$ cat src/rtl/seg_pkg.sv
// ---------------------------------------------------------------------------
// seg_pkg
//   Shared constants for the multiplexed seven-segment scanner.
//   - HEX_SEG        : 16-entry hex glyph table, active-high, bit order gfedcba
//   - DP_BIT         : position of the decimal point inside the 8-bit seg bus
//   - inactive_level : the 8-bit "everything off" level for a given polarity
// ---------------------------------------------------------------------------
package seg_pkg;

    localparam int DP_BIT = 7;

    // Index = nibble value; glyph bits are gfedcba with segment 'a' in bit 0.
    localparam logic [6:0] HEX_SEG [16] = '{
        7'h3F, 7'h06, 7'h5B, 7'h4F,   // 0 1 2 3
        7'h66, 7'h6D, 7'h7D, 7'h07,   // 4 5 6 7
        7'h7F, 7'h6F, 7'h77, 7'h7C,   // 8 9 A b
        7'h39, 7'h5E, 7'h79, 7'h71    // C d E F
    };

    // Off level for an active-low bus is all ones, for active-high all zeros.
    // XOR-ing an active-high pattern with this value also yields the driven
    // pattern in either polarity.
    function automatic logic [7:0] inactive_level(input int active_low);
        return (active_low != 0) ? 8'hFF : 8'h00;
    endfunction

endpackage

$ cat src/rtl/seg_hex_decode.sv
// ---------------------------------------------------------------------------
// seg_hex_decode
//   Combinational hex-to-seven-segment glyph lookup (active-high).
//   Ports:
//     nibble : in  [3:0]  hex value 0..F
//     segs   : out [6:0]  glyph, bit order gfedcba
// ---------------------------------------------------------------------------
module seg_hex_decode
    import seg_pkg::*;
(
    input  logic [3:0] nibble,
    output logic [6:0] segs
);

    assign segs = HEX_SEG[nibble];

endmodule

$ cat src/rtl/scan_seg_mux.sv
// ---------------------------------------------------------------------------
// scan_seg_mux
//   Time-multiplexed driver for a common-anode/cathode seven-segment display
//   of NUM_DIGITS digits. One digit is selected per slot of SLOT_CYCLES
//   clocks; a full pass over all digits is a frame. Display inputs are
//   captured once per frame so a frame never shows a mix of old and new data.
//   Features: hex decode, decimal points, per-digit blanking, per-digit
//   blinking, leading-zero suppression, 16-step PWM brightness and a one-cycle
//   anode dead time at the start of every slot.
//
//   Parameters:
//     NUM_DIGITS   : 1..8 digits
//     SLOT_CYCLES  : clocks per digit slot, >= 2
//     BLINK_FRAMES : frames per blink half-period, >= 1
//     ACTIVE_LOW   : 1 -> an/seg are driven active-low
//
//   Ports:
//     clk        : in   rising-edge clock
//     rst        : in   asynchronous active-high reset
//     en         : in   scan enable; counters hold and outputs go dark when 0
//     digits     : in   4*NUM_DIGITS hex nibbles, digit 0 in [3:0]
//     dp         : in   decimal point per digit
//     blank      : in   force digit dark
//     blink      : in   digit blinks with the blink phase
//     lz_en      : in   leading-zero suppression enable
//     bright     : in   brightness 0..15 (duty = (bright+1)/16)
//     an         : out  registered digit select, one-hot when lit
//     seg        : out  registered segments, bit7 = dp, [6:0] = gfedcba
//     frame_tick : out  high during the first cycle of each frame (the cycle
//                       in which the snapshot is captured)
// ---------------------------------------------------------------------------
module scan_seg_mux
    import seg_pkg::*;
#(
    parameter int NUM_DIGITS   = 6,
    parameter int SLOT_CYCLES  = 1000,
    parameter int BLINK_FRAMES = 64,
    parameter int ACTIVE_LOW   = 1
) (
    input  logic                    clk,
    input  logic                    rst,
    input  logic                    en,
    input  logic [4*NUM_DIGITS-1:0] digits,
    input  logic [NUM_DIGITS-1:0]   dp,
    input  logic [NUM_DIGITS-1:0]   blank,
    input  logic [NUM_DIGITS-1:0]   blink,
    input  logic                    lz_en,
    input  logic [3:0]              bright,
    output logic [NUM_DIGITS-1:0]   an,
    output logic [7:0]              seg,
    output logic                    frame_tick
);

    localparam int SW = $clog2(SLOT_CYCLES);
    localparam int IW = (NUM_DIGITS > 1) ? $clog2(NUM_DIGITS) : 1;
    localparam int BW = (BLINK_FRAMES > 1) ? $clog2(BLINK_FRAMES) : 1;

    localparam logic [SW-1:0] SLOT_LAST  = SW'(SLOT_CYCLES - 1);
    localparam logic [IW-1:0] IDX_LAST   = IW'(NUM_DIGITS - 1);
    localparam logic [BW-1:0] BLINK_LAST = BW'(BLINK_FRAMES - 1);

    localparam logic [7:0]            SEG_OFF = inactive_level(ACTIVE_LOW);
    localparam logic [NUM_DIGITS-1:0] AN_OFF  = {NUM_DIGITS{SEG_OFF[0]}};

    // ------------------------------------------------------------------
    // Scan state
    // ------------------------------------------------------------------
    logic [SW-1:0] slot_cnt;
    logic [IW-1:0] idx;
    logic [3:0]    pwm_cnt;
    logic [BW-1:0] blink_cnt;
    logic          blink_flag;

    // Per-frame snapshot; snap_phase freezes the blink phase for the frame.
    logic [4*NUM_DIGITS-1:0] snap_digits;
    logic [NUM_DIGITS-1:0]   snap_dp;
    logic [NUM_DIGITS-1:0]   snap_blank;
    logic [NUM_DIGITS-1:0]   snap_blink;
    logic                    snap_phase;

    logic slot_last;
    logic idx_last;
    logic frame_start;

    assign slot_last = (slot_cnt == SLOT_LAST);
    assign idx_last  = (idx == IDX_LAST);

    // A frame begins in the first enabled cycle at index 0 / slot cycle 0.
    // This covers both the wrap from the last digit and the very first
    // enabled cycle after reset, and fires once even if en stalls there.
    // The anode is dark in that cycle (dead time), so capturing on its edge
    // means every lit cycle of the frame sees the new snapshot.
    assign frame_start = en && (slot_cnt == '0) && (idx == '0);
    assign frame_tick  = frame_start && !rst;

    always_ff @(posedge clk or posedge rst) begin
        if (rst) begin
            slot_cnt    <= '0;
            idx         <= '0;
            pwm_cnt     <= '0;
            blink_cnt   <= '0;
            blink_flag  <= 1'b0;
            snap_digits <= '0;
            snap_dp     <= '0;
            snap_blank  <= '0;
            snap_blink  <= '0;
            snap_phase  <= 1'b0;
        end else if (en) begin
            pwm_cnt <= pwm_cnt + 4'd1;

            if (slot_last) begin
                slot_cnt <= '0;
                idx      <= idx_last ? '0 : idx + IW'(1);
            end else begin
                slot_cnt <= slot_cnt + SW'(1);
            end

            if (frame_start) begin
                snap_digits <= digits;
                snap_dp     <= dp;
                snap_blank  <= blank;
                snap_blink  <= blink;
                snap_phase  <= blink_flag;
                if (blink_cnt == BLINK_LAST) begin
                    blink_cnt  <= '0;
                    blink_flag <= ~blink_flag;
                end else begin
                    blink_cnt <= blink_cnt + BW'(1);
                end
            end
        end
    end

    // ------------------------------------------------------------------
    // Display decision for the current index (active-high internally)
    // ------------------------------------------------------------------
    logic [NUM_DIGITS-1:0] lz_dark;
    logic                  lz_run;
    logic [3:0]            cur_nib;
    logic                  cur_dp;
    logic                  cur_blank;
    logic                  cur_blink;
    logic                  cur_lz;
    logic                  digit_dark;
    logic                  an_lit;
    logic [6:0]            hex_segs;
    logic [7:0]            seg_on;
    logic [NUM_DIGITS-1:0] an_on;

    seg_hex_decode u_hex_decode (
        .nibble (cur_nib),
        .segs   (hex_segs)
    );

    // Leading-zero run: walk down from the top digit while every digit seen
    // so far is zero. Digit 0 is never part of the run.
    always_comb begin
        lz_dark = '0;
        lz_run  = lz_en;
        for (int i = NUM_DIGITS - 1; i >= 1; i--) begin
            lz_run     = lz_run && (snap_digits[4*i +: 4] == 4'h0);
            lz_dark[i] = lz_run;
        end
    end

    always_comb begin
        cur_nib   = 4'h0;
        cur_dp    = 1'b0;
        cur_blank = 1'b0;
        cur_blink = 1'b0;
        cur_lz    = 1'b0;
        for (int i = 0; i < NUM_DIGITS; i++) begin
            if (idx == IW'(i)) begin
                cur_nib   = snap_digits[4*i +: 4];
                cur_dp    = snap_dp[i];
                cur_blank = snap_blank[i];
                cur_blink = snap_blink[i];
                cur_lz    = lz_dark[i];
            end
        end
    end

    always_comb begin
        // Blank and blink-off kill the whole digit including dp; leading-zero
        // suppression only kills the glyph.
        digit_dark = cur_blank || (cur_blink && snap_phase);

        seg_on = 8'h00;
        if (!digit_dark) begin
            seg_on[DP_BIT] = cur_dp;
            if (!cur_lz) begin
                seg_on[6:0] = hex_segs;
            end
        end

        // Anode follows the scan regardless of darkness, gated by the slot
        // dead time and the PWM duty.
        an_lit = (slot_cnt != '0) && (pwm_cnt <= bright);
        an_on  = '0;
        for (int i = 0; i < NUM_DIGITS; i++) begin
            an_on[i] = an_lit && (idx == IW'(i));
        end
    end

    // ------------------------------------------------------------------
    // Registered, polarity-adjusted outputs
    // ------------------------------------------------------------------
    always_ff @(posedge clk or posedge rst) begin
        if (rst) begin
            an  <= AN_OFF;
            seg <= SEG_OFF;
        end else if (!en) begin
            an  <= AN_OFF;
            seg <= SEG_OFF;
        end else begin
            an  <= an_on ^ AN_OFF;
            seg <= seg_on ^ SEG_OFF;
        end
    end

endmodule

$ cat config.mk
export PLATFORM = ihp-sg13g2
export DESIGN_NAME = scan_seg_mux
export DESIGN_NICKNAME = d
export VERILOG_FILES = /design/src/rtl/seg_pkg.sv /design/src/rtl/seg_hex_decode.sv /design/src/rtl/scan_seg_mux.sv
export SDC_FILE = /design/constraint.sdc
export NUM_CORES = 1
export LEC_CHECK = 0
export BUFFER_PORTS_ARGS = -buffer_cell sg13g2_buf_2
export CAP_MARGIN = 20
export CORE_MARGIN = 22
export CORE_UTILIZATION = 35
export DETAILED_ROUTE_END_ITERATION = 16
export HOLD_SLACK_MARGIN = 0.12
export MAX_ROUTING_LAYER = Metal4
export PLACE_DENSITY = 0.62
export SETUP_SLACK_MARGIN = 0.1
export SLEW_MARGIN = 30
export SYNTH_ARGS = -nofsm -noshare
export SYNTH_HDL_FRONTEND = slang
export SYNTH_SLANG_ARGS = --single-unit
export TNS_END_PERCENT = 20
$ cat constraint.sdc
create_clock -name clk -period 3.1 [get_ports clk]
set_input_delay 0.155 -clock clk [delete_from_list [all_inputs] [get_ports clk]]
set_output_delay 0.155 -clock clk [all_outputs]
set_load 0.005 [all_outputs]
After elaboration in Yosys (flattened, before gate mapping)
Memories as Yosys holds them, arrays and structs flattened. Index checks and enable logic that the tools add are counted.

Flip-flop bits (word level): 81. Latch bits: 0. Memory bits (writable): 0. Bits in read-only memories: 112. Bits of input ports: 50. Output and inout port bits: 15. Logic and storage cells: 97. Memories kept: 1.

$add $sub $neg: 4. $mul: 0. Div/mod/pow operators: 0. Order comparisons: 2. Equality and inequality tests: 7. Shifts and indexed selects: 0. Mux-type cells: 38. Bitwise operators: 4. Reductions and logical operators: 29.

Memory list: (name not given) (words 16, bits a word 7, read ports 1, clocked after Yosys merged registers in 0, wr ports 0, RTL line seg_hex_decode.sv:15) `assign segs = HEX_SEG[nibble];`.

Operators by type and width (number): $mux 4 (6); $mux 1 (23); $mux 7 (3); $logic_not 4->1 (5); $logic_and 1x1->1 (16); $mux 8 (2); $mux 6 (2); $add 10x1->10 const B (1); $eq 10x10->1 const B (1); $logic_not 10->1 (1); $mux 10 (1); $reduce_bool 10->1 (1); $not 8->8 (1); $add 6x1->6 const B (1); $eq 3x2->1 const B (2); $eq 3x3->1 const B (2); $eq 6x6->1 const B (1); $not 6->6 (1); $ge 5x5->1 const B (1); $not 4->5 (1); $add 4x1->4 const B (1); $le 4x4->1 (1); $reduce_and 2->1 (2); $add 3x1->3 const B (1); other kinds (7) (7).

Depth between registers and ports, before layout
Gate-level depths: netlist (run 1).

Depth after elaboration: 15. Gate-level depth with buffers: 9. Gate-level depth less buffers: 6.

By module
From an unflattened synthesis (run 1), not the netlist that was laid out.

Cell total of the unflattened synthesis: 352. Area total of the unflattened synthesis: 7226.5 um2.

Modules (own cells, without submodules): scan_seg_mux (instances 1, cells an instance 321, area each 6878.2 um2, sequential area each 3968.1 um2); seg_hex_decode (instances 1, cells an instance 31, area each 348.3 um2, sequential area each 0.0 um2).

Worst setup path before layout (run 1)
OpenSTA, ideal clock, no wires.

Path kind: input -> output. Start point: in rst. End point: out frame_tick. Data arrival time: 1597 ps. Required time: 2945 ps. Setup slack: 1348 ps. Stages: 2. Buffers on the path: 0. Path through: inv_1 > and2_1.

Longest elaborated chain between the ends: 2.

Ends and longest elaborated chain: start: declaration (RTL line scan_seg_mux.sv:41) `input logic rst,`; $logic_not 1->1 (no source line); $logic_and 1x1->1 (RTL line scan_seg_mux.sv:94) `assign frame_tick = frame_start && !rst;`; end: declaration (RTL line scan_seg_mux.sv:51) `output logic frame_tick`.

Every way passes these cells.

Worst setup path after layout (run 1)
Start point: reg slot_cnt[0]. End point: out frame_tick.

Longest elaborated chain between the ends: 4.

Ends and longest elaborated chain: start: declaration (RTL line scan_seg_mux.sv:68) `logic [SW-1:0] slot_cnt;`; start signal: assignment (RTL line scan_seg_mux.sv:115) `slot_cnt <= slot_cnt + SW'(1);`; $logic_not 10->1 (RTL line scan_seg_mux.sv:93) `assign frame_start = en && (slot_cnt == '0) && (idx == '0);`; $logic_and 1x1->1 (2 in a row) (RTL line scan_seg_mux.sv:93); $logic_and 1x1->1 (RTL line scan_seg_mux.sv:94).

Every way passes these cells.

==> out/qor.yml, run 1 <==
drtPass1Iterations: 4
diodes: 0
ys.flop_type: "dfrbpq_1"
dieArea_um2: 34400
yosys.area_share.simple_pct: 12.5
ioPinCount: 65
rows: 37
cts_hold_buf: 43
grt_pass1_wl_mm: 20.6
synthTopCellsByArea: "dfrbpq_1 (57%), mux2_1 (14%), xnor2_1 (2.5%)"
clock-sinks: 81
clock_skew_ns: 0.0123
cp.arrival_ns: 1.96
antenna_found_initial: 0
routed.top_layer: "Metal4"
synth-compound-area-share_pct: 5.99
finalHoldViolCount: 0
synth_comb_area_leader: "multiplexers"
port_buffers: 64
report.final.slew_viol_count: 0
hold_class: "input port to async pin"
core_region_area_um2: 19700
wl_metal2_mm: 6.99
fin_ws_ns: 0.981
grt_setup_unrepaired: "no"
num_vias: 2838
synth_xor_area_share_pct: 4.15
yosysWarningCount: 1
reg2reg_slack_ns: 1.16
clockRootBuffer: "buf_8"
dp_hpwl_mm: 9.64
whs_ns: 0.186
avgSynthCellArea_um2: 20.4
synth_cells: 343
ys_types: 29
cts_tree: "done"
crit_required_ns: 2.94
maxCapViolCount: 0
fin_crit_sh_pct: 68.4
dp_worst_setup_slack_ns: 1.11
crit_type: "register to output pin"
period_needed_ns: 2.12
first_global_vias: 3190
dp_cells: 422
globalplace.congestion: 0.646
worstMarginPinSlew_ns: 0.582
yosysTopAreaCell: "dfrbpq_1"
power.total_mw: 2.95
slew_headroom_pct: 76.8
ctsLongestPathBuffers: 2
grt.total_usage_pct: 7.40
grt_overflow: 0
yosysSeqAreaShare_pct: 56.7
muxShareOfSynthArea_pct: 15.9
cp-end-kind: "output pin"
tns_ns: 0
dr_wl_metal3_mm: 5.60
drc_errors: 0
netlist.area_leader.share_pct: 56.7
num_tap_cells: 0
drtAntennaViolNets: 0
fin_nets: 534
insertion_delay_ns: 0.30
synth_nets: 393
grt_max_degree: 17
clk_pin_slew_ns: 0.03
power.density_nw_per_um2: 321
fp.dieH_um: 185
wl_metal4_um: 112
cts_setup_buffers: 0
instances_no_fill: 497
synth-seq-cells: 81
h-tree-depth: 4
cp_max_fo: 8
p_leak_nw: 735
setup_violations: 0
syn_area_um2: 6990
wire_per_inst_um: 25.6
vdd_drop_max_uv: 6400
violations: "max-fanout violations"
cts_made_buffers: 17
fanout_violations: 1
die_w_um: 185
status: "finished, violations left"
viasPerCell: 5.71
drt-initial-drc-count: 125
fmax_mhz: 472
r2r-end: "snap_digits[9]"
cts_resized: 0
drive_gt1_share_pct: 17.1
critPathLaunchType: "register"
reg2reg_from: "slot_cnt[0]"
worstRegToRegCells: 6
routed_wl_mm: 12.7
initial_core_util_pct: 35.4
areaGrowthSynthToFinish_pct: 31.3
[cell type report]
class	count	area [µm²]
Inverter	31	169
Clock buffer	17	749
Sequential cell	81	3970
Clock inverter	15	81.6
Fill cell	1100	10600
Multi-Input combinational cell	213	2690
Timing Repair Buffer	140	1520
[flip-flops by register name, indices dropped and copies added, names as in the netlist]
name         flops
blink_cnt        6
snap_dp          6
seg              8
blink_flag       1
pwm_cnt          4
idx              3
snap_digits     24
snap_phase       1
snap_blank       6
snap_blink       6
slot_cnt        10
an               6
[per-layer routing]
metal,vias to the layer above,GRT usage (%)
Metal1,1540,-
Metal2,1266,13.1
Metal3,32,8.68
Metal4,0,0.0532
Metal5,-,-
[critical path, cell delays in order (launching register included)]
cell      delay, ns
dfrbpq_1       0.22
nor4_2         0.16
nand3_1        0.16
nor4_1         0.51
buf_1          0.27
buf_1          0.17
and2_1         0.11
buf_2          0.07
[stage by stage]
stage	instance area, µm²	util (%)
after floorplan	6990	-
after global placement	7650	38.8
after detailed placement	7650	38.8
after CTS	9180	46.5
after global routing	9180	46.5
final	9180	46.5
[cells by family (layout without fill, tap and decap cells)]
logic type	Yosys count	count (layout)
XOR/XNOR	20	20
AND/OR/NAND/NOR	95	95
AO/OA/AOI/OAI	40	40
multiplexers	58	58
flip-flops	81	81
buffers and inverters	49	203
[cells in the mapped netlist, types with 5 or more instances]
cell / number
buf_1: 6
nor2_1: 18
nor4_1: 8
nor2b_1: 7
o21ai_1: 13
mux2_1: 55
xnor2_1: 12
a221oi_1: 6
a21oi_1: 12
inv_1: 31
a22oi_1: 5
nand3_1: 6
buf_2: 10
dfrbpq_1: 81
nand2_1: 21
and2_1: 10
xor2_1: 8
nor3_1: 6
[power by group]
part	switching, mW	total, mW	internal (mW)
sequential	0.0655	1.61	1.54
combinational	0.0871	0.216	0.129
clock	0.342	1.13	0.786
total	0.495	2.95	2.46
[worst max path at each step]
stage	startpoint	end	slack (ns)	cells past startpoint
2_1_floorplan	rst	an[0]	1.32	1
3_3_place_gp	slot_cnt[0]	snap_digits[10]	1.21	6
3_5_place_dp	slot_cnt[0]	snap_digits[10]	1.11	6
4_1_cts	slot_cnt[0]	frame_tick	0.90	7
5_1_grt	slot_cnt[0]	frame_tick	0.77	7
6_report	slot_cnt[0]	frame_tick	0.98	7
[layout by cell type (no fill, tap or decap), types with 7 or more instances in the layout]
master          n
a21oi_1        12
and2_1         10
buf_1          33
buf_16         16
buf_2          64
dfrbpq_1       81
dlygate4sd3_1  43
inv_1          46
mux2_1         55
nand2_1        21
nor2_1         18
nor2b_1         7
nor4_1          8
o21ai_1        13
xnor2_1        12
xor2_1          8
Note: power is estimated with default switching activity, not from simulation.
==> inputs of run 2 (changes only) <==
- PLACE_DENSITY: 0.62 -> 0.65
- clock period: 3.1 -> 1.85 ns (I/O delays scaled with it)
==> out/qor.yml, run 2 (synthesis results as in run 1) <==
antenna_found_initial: 0
drive_gt1_share_pct: 18.5
wire_per_inst_um: 25.6
wl_metal2_mm: 7.20
rows: 37
grt_overflow: 0
final_common_cell: "dfrbpq_1"
diodes: 0
top_register: "snap_digits"
cts_tree: "done"
reg_top3: "snap_digits (24), slot_cnt (10), seg (8)"
areaGrowthSynthToFinish_pct: 32.8
crit_required_ns: 1.76
dr_wl_metal3_mm: 5.57
reg2reg_from: "idx[2]"
port_buffers: 64
critPathLaunchType: "register"
largest_reg_flops: 24
routed_wl_mm: 12.9
fp.dieH_um: 185
power.density_nw_per_um2: 532
cp.arrival_ns: 1.51
hold_class: "input port to register"
clockRootBuffer: "buf_8"
whs_path_depth: 3
fin_nets: 541
slowest_delay_ns: 0.25
vdd_drop_max_uv: 7220
finalHoldViolCount: 0
period_needed_ns: 1.61
setup_violations: 0
grt_pass1_wl_mm: 20.5
dp_hpwl_mm: 9.74
drc_errors: 0
grt_max_degree: 17
die_w_um: 185
num_tap_cells: 0
pwr-share-seq_pct: 54.5
clock_skew_ns: 0.00486
whs_endpoint: "an[1]"
grt_setup_unrepaired: "no"
worstRegToRegCells: 7
p_sw_share_pct: 16.7
tns_ns: 0
dieArea_um2: 34400
worstMarginPinSlew_ns: 0.414
power.total_mw: 4.94
cp_max_fo: 8
cts_setup_buffers: 0
violations: "max-fanout violations"
layout_common_cells: "dfrbpq_1 (81), buf_2 (69), mux2_1 (55)"
initial_core_util_pct: 35.4
first_global_vias: 3100
fanout_violations: 1
r2r-end: "seg[0]"
num_vias: 2875
drt-initial-drc-count: 108
status: "finished, violations left"
fin_crit_sh_pct: 86.8
cts_made_buffers: 17
internal_power_mw: 4.12
globalplace.congestion: 0.649
pwr-share-clk_pct: 38.1
viasPerCell: 5.70
fmax_mhz: 623
p_leak_nw: 729
p_sw_mw: 0.824
drtPass1Iterations: 4
crit_slowest_cell: "nor4_2"
path_cells: "nor4_2 > nand3_1 > nor4_2 > buf_8 > buf_2 > and2_1 > buf_2"
cp-end-kind: "output pin"
slew_headroom_pct: 83.5
clock-sinks: 81
reg2reg_slack_ns: 0.31
whs_ns: 0.157
drtAntennaViolNets: 0
insertion_delay_ns: 0.29
min-delay-start: "bright[3]"
ioPinCount: 65
report.final.slew_viol_count: 0
grt.total_usage_pct: 7.39
ctsLongestPathBuffers: 2
comb_power_share_pct: 7.4
core_region_area_um2: 19700
dp_cells: 429
clk_pin_slew_ns: 0.03
instances_no_fill: 504
h-tree-depth: 4
maxCapViolCount: 0
wl_metal4_um: 126
crit_type: "register to output pin"
## run 2: cell types whose count changed in the layout (fill, tap and decap cells not counted)
cell / previous run / this run
nor4_1: 8 / 7
nor4_2: 2 / 3
buf_8: 1 / 3
buf_2: 64 / 69
## run 2: how the worst max path moves through the flow
stage | start | to | slack [ns] | cells after the start
2_1_floorplan | rst | an[0] | 0.14 | 1
3_3_place_gp | slot_cnt[0] | snap_digits[13] | 0.34 | 7
3_5_place_dp | slot_cnt[0] | snap_digits[17] | 0.27 | 7
4_1_cts | slot_cnt[0] | frame_tick | 0.16 | 7
5_1_grt | slot_cnt[0] | frame_tick | 0.12 | 7
6_report | slot_cnt[0] | frame_tick | 0.24 | 7
## run 2: worst max-delay path: cells and delay by family (launching register included)
kind	cells	cell delay, ns
buf+inv	3	0.35
simple gates	4	0.67
flops	1	0.21
## run 2: area by class of cell
class                           instances  area [µm²]
Clock buffer                           17         749
Clock inverter                         15        81.6
Fill cell                            1101       10400
Inverter                               31         169
Multi-Input combinational cell        213        2710
Sequential cell                        81        3970
Timing Repair Buffer                  147        1610
## run 2: timing repair
action	CTS	global route
endpoints found under the setup margin	1	1
hold buffers	43	0
endpoints found under the hold margin	47	0
pin swaps	0	1
gates cloned	0	0
resized for setup	1	1
## run 2: stage by stage
stage	instance area [µm²]	util, %	worst slack, ns
after CTS	9290	47.0	0.161
final	9290	47.1	0.244
after floorplan	6990	-	0.137
after global routing	9290	47.1	0.119
after detailed placement	7740	39.2	0.271
after global placement	7740	39.2	0.340
## run 2: power groups by stage
stage	Clock (mW)	Combinational [mW]	Sequential [mW]
after floorplan	0	0.211	2.69
after global placement	0	0.302	2.71
final	1.88	0.366	2.69
after CTS	1.92	0.367	2.69
after detailed placement	0	0.310	2.71
after global routing	1.98	0.407	2.71
## run 2: per-layer routing
layer / GRT usage [%] / part of all wire, % / vias to the layer above
Metal1: - / - / 1557
Metal2: 13.5 / 56 / 1278
Metal3: 8.39 / 43 / 40
Metal4: 0 / 0.98 / 0
Metal5: - / 0 / -
==> inputs of run 3 (changes only) <==
- PLACE_DENSITY: 0.65 -> 0.64
- SYNTH_HIERARCHICAL: default -> 1
- clock period: 1.85 -> 1.4 ns (I/O delays scaled with it)
==> out/qor.yml, run 3 <==
cp_max_fo: 8
rows: 37
viasPerCell: 5.71
cp.arrival_ns: 1.51
top_register: "snap_digits"
fin_nets: 577
crit_slowest_cell: "dfrbpq_2"
antenna_found_initial: 0
yosysMostFrequentCell: "dfrbpq_1"
diodes: 0
finalHoldViolCount: 0
reg2reg_from: "idx[0]"
cts_tree: "done"
endpoint: "seg[0]"
ys_types: 34
r2r-end: "seg[0]"
fin_crit_sh_pct: 94.9
yosys-top-cells-count: "dfrbpq_1 (81), mux2_1 (48), inv_1 (25)"
synth_nets: 402
final_common_cell: "dfrbpq_1"
period_needed_ns: 1.33
slew_headroom_pct: 84.7
drtAntennaViolNets: 0
synth_comb_area_leader: "simple AND/OR/NAND/NOR gates"
maxCapViolCount: 0
core_region_area_um2: 20100
hold_class: "input port to register"
violations: "max-fanout violations"
drc_errors: 0
clockRootBuffer: "buf_8"
power.density_nw_per_um2: 925
insertion_delay_ns: 0.30
drtPass1Iterations: 4
dp_worst_setup_slack_ns: 0.00522
routed_wl_mm: 13.5
yosys.area_share.simple_pct: 14.9
fp.dieH_um: 188
layout_common_cells: "dfrbpq_1 (76), buf_2 (75), mux2_1 (48)"
worstRegToRegCells: 9
critPathLaunchType: "register"
nFillCells: 1147
path_cells: "buf_8 > mux2_1 > a22oi_1 > o21ai_1 > buf_1 > xor2_1 > nand3_1 > nor2b_1 > and2_1"
port_buffers: 64
muxShareOfSynthArea_pct: 13.6
crit_required_ns: 1.59
cp-end-kind: "register"
fmax_mhz: 753
power.total_mw: 9.01
synth_xor_area_share_pct: 4.42
crit_family: "compound AO/OA/AOI/OAI gates"
wire_per_inst_um: 25.1
die_w_um: 188
fanout_violations: 1
ctsLongestPathBuffers: 2
report.final.slew_viol_count: 0
reg_top3: "snap_digits (24), slot_cnt (10), seg (8)"
drt-initial-drc-count: 114
grt_overflow: 0
netlist.area_leader.share_pct: 54.9
num_vias: 3081
p_leak_nw: 722
num_tap_cells: 0
globalplace.congestion: 0.645
avgSynthCellArea_um2: 20.5
initial_core_util_pct: 36.0
first_global_vias: 3328
cts_made_buffers: 17
grt_setup_unrepaired: "yes"
slowest_delay_ns: 0.21
crit_type: "register to register"
synth-compound-area-share_pct: 5.60
synthTopCellsByArea: "dfrbpq_1 (55%), mux2_1 (12%), xnor2_1 (3.0%)"
dp_hpwl_mm: 10.2
ioPinCount: 65
grt_max_degree: 17
synth-seq-cells: 81
clk_pin_slew_ns: 0.03
setup_violations: 0
drive_gt1_share_pct: 23.1
clock_skew_ns: 0.0154
largest_reg_flops: 24
grt_pass1_wl_mm: 21.0
worstMarginPinSlew_ns: 0.385
crit_buf_inv: 2
clock-sinks: 81
ys.flop_type: "dfrbpq_1"
yosysTopAreaCell: "dfrbpq_1"
areaGrowthSynthToFinish_pct: 34.7
yosysWarningCount: 4
h-tree-depth: 4
reg2reg_slack_ns: 0.07
synth_cells: 352
fin_ws_ns: 0.0712
status: "finished, violations left"
syn_area_um2: 7230
yosysSeqAreaShare_pct: 54.9
critical_path_depth: 9
tns_ns: 0
dieArea_um2: 35200
vdd_drop_max_uv: 12900
cp-startpoint: "idx[0]"
grt.total_usage_pct: 7.19
-- run 3: changes by cell type in the layout (fill, tap and decap cells not counted), sizes merged, moves of 4 or more --
cell,change
buf,+27
or2,-4
nand3,+6
nand4,+4
inv,-6
mux2,-7
nand2b,+5
nor2,+4
-- run 3: worst min path at each step --
stage | depth (start not counted) | to | slack, ns | start
6_report | 5 | an[0] | 0.16 | bright[2]
5_1_grt | 5 | an[0] | 0.16 | bright[2]
3_5_place_dp | 3 | snap_blank[3] | 0.24 | blank[3]
2_1_floorplan | 2 | snap_blank[3] | 0.17 | blank[3]
4_1_cts | 5 | an[0] | 0.16 | bright[3]
3_3_place_gp | 3 | snap_blank[3] | 0.24 | blank[3]
-- run 3: layout make-up --
class	instances	area [µm²]	area share, %
Clock inverter	15	81.6	0.839
Inverter	25	140	1.43
Multi-Input combinational cell	227	2830	29.1
Sequential cell	81	3980	40.8
Clock buffer	17	749	7.70
Timing Repair Buffer	175	1960	20.1
-- run 3: logic make-up after synthesis --
group | Yosys count
simple gates | 115
mux | 51
compound gates | 39
flops | 81
buf+inv | 44
xor+xnor | 22
-- run 3: what timing repair did --
action / CTS / global route
hold buffers: 44 / 0
pin swaps: 2 / 8
resized for setup: 11 / 15
endpoints found under the setup margin: 34 / 24
hold endpoints to repair: 53 / 0
gates cloned: 0 / 0
setup buffers: 5 / 9
-- run 3: through the flow --
| step | area (µm²) | hold WS [ns] | cells | utilization, % |
|---|---|---|---|---|
| final | 9740 | 0.162 | 540 | 48.5 |
| after global routing | 9740 | 0.163 | 540 | 48.5 |
| after CTS | 9610 | 0.157 | 531 | 47.9 |
| after detailed placement | 7950 | 0.242 | 450 | 39.6 |
| after global placement | 7950 | 0.238 | 450 | 39.6 |
| after floorplan | 7230 | 0.166 | 352 | - |
-- run 3: worst register-to-register path: stages (launching register included) --
cell,delay [ns]
dfrbpq_2,0.21
buf_8,0.09
mux2_1,0.13
a22oi_1,0.07
o21ai_1,0.20
buf_1,0.13
xor2_1,0.12
nand3_1,0.11
nor2b_1,0.09
and2_1,0.07
-- run 3: power breakdown --
part           switching, mW  total (mW)  internal, mW
logic                  0.688        1.72          1.03
registers              0.411        4.78          4.37
clock network          0.768        2.51          1.74
-- run 3: metal layers --
| layer | GRT usage [%] | vias to the layer above | wire (µm) | part of all wire, % |
|---|---|---|---|---|
| Metal5 | - | - | 0 | 0 |
| Metal4 | 0.0630 | 0 | 400 | 3.0 |
| Metal2 | 12.3 | 1368 | 6840 | 51 |
| Metal1 | - | 1649 | - | - |
| Metal3 | 8.73 | 64 | 6290 | 46 |
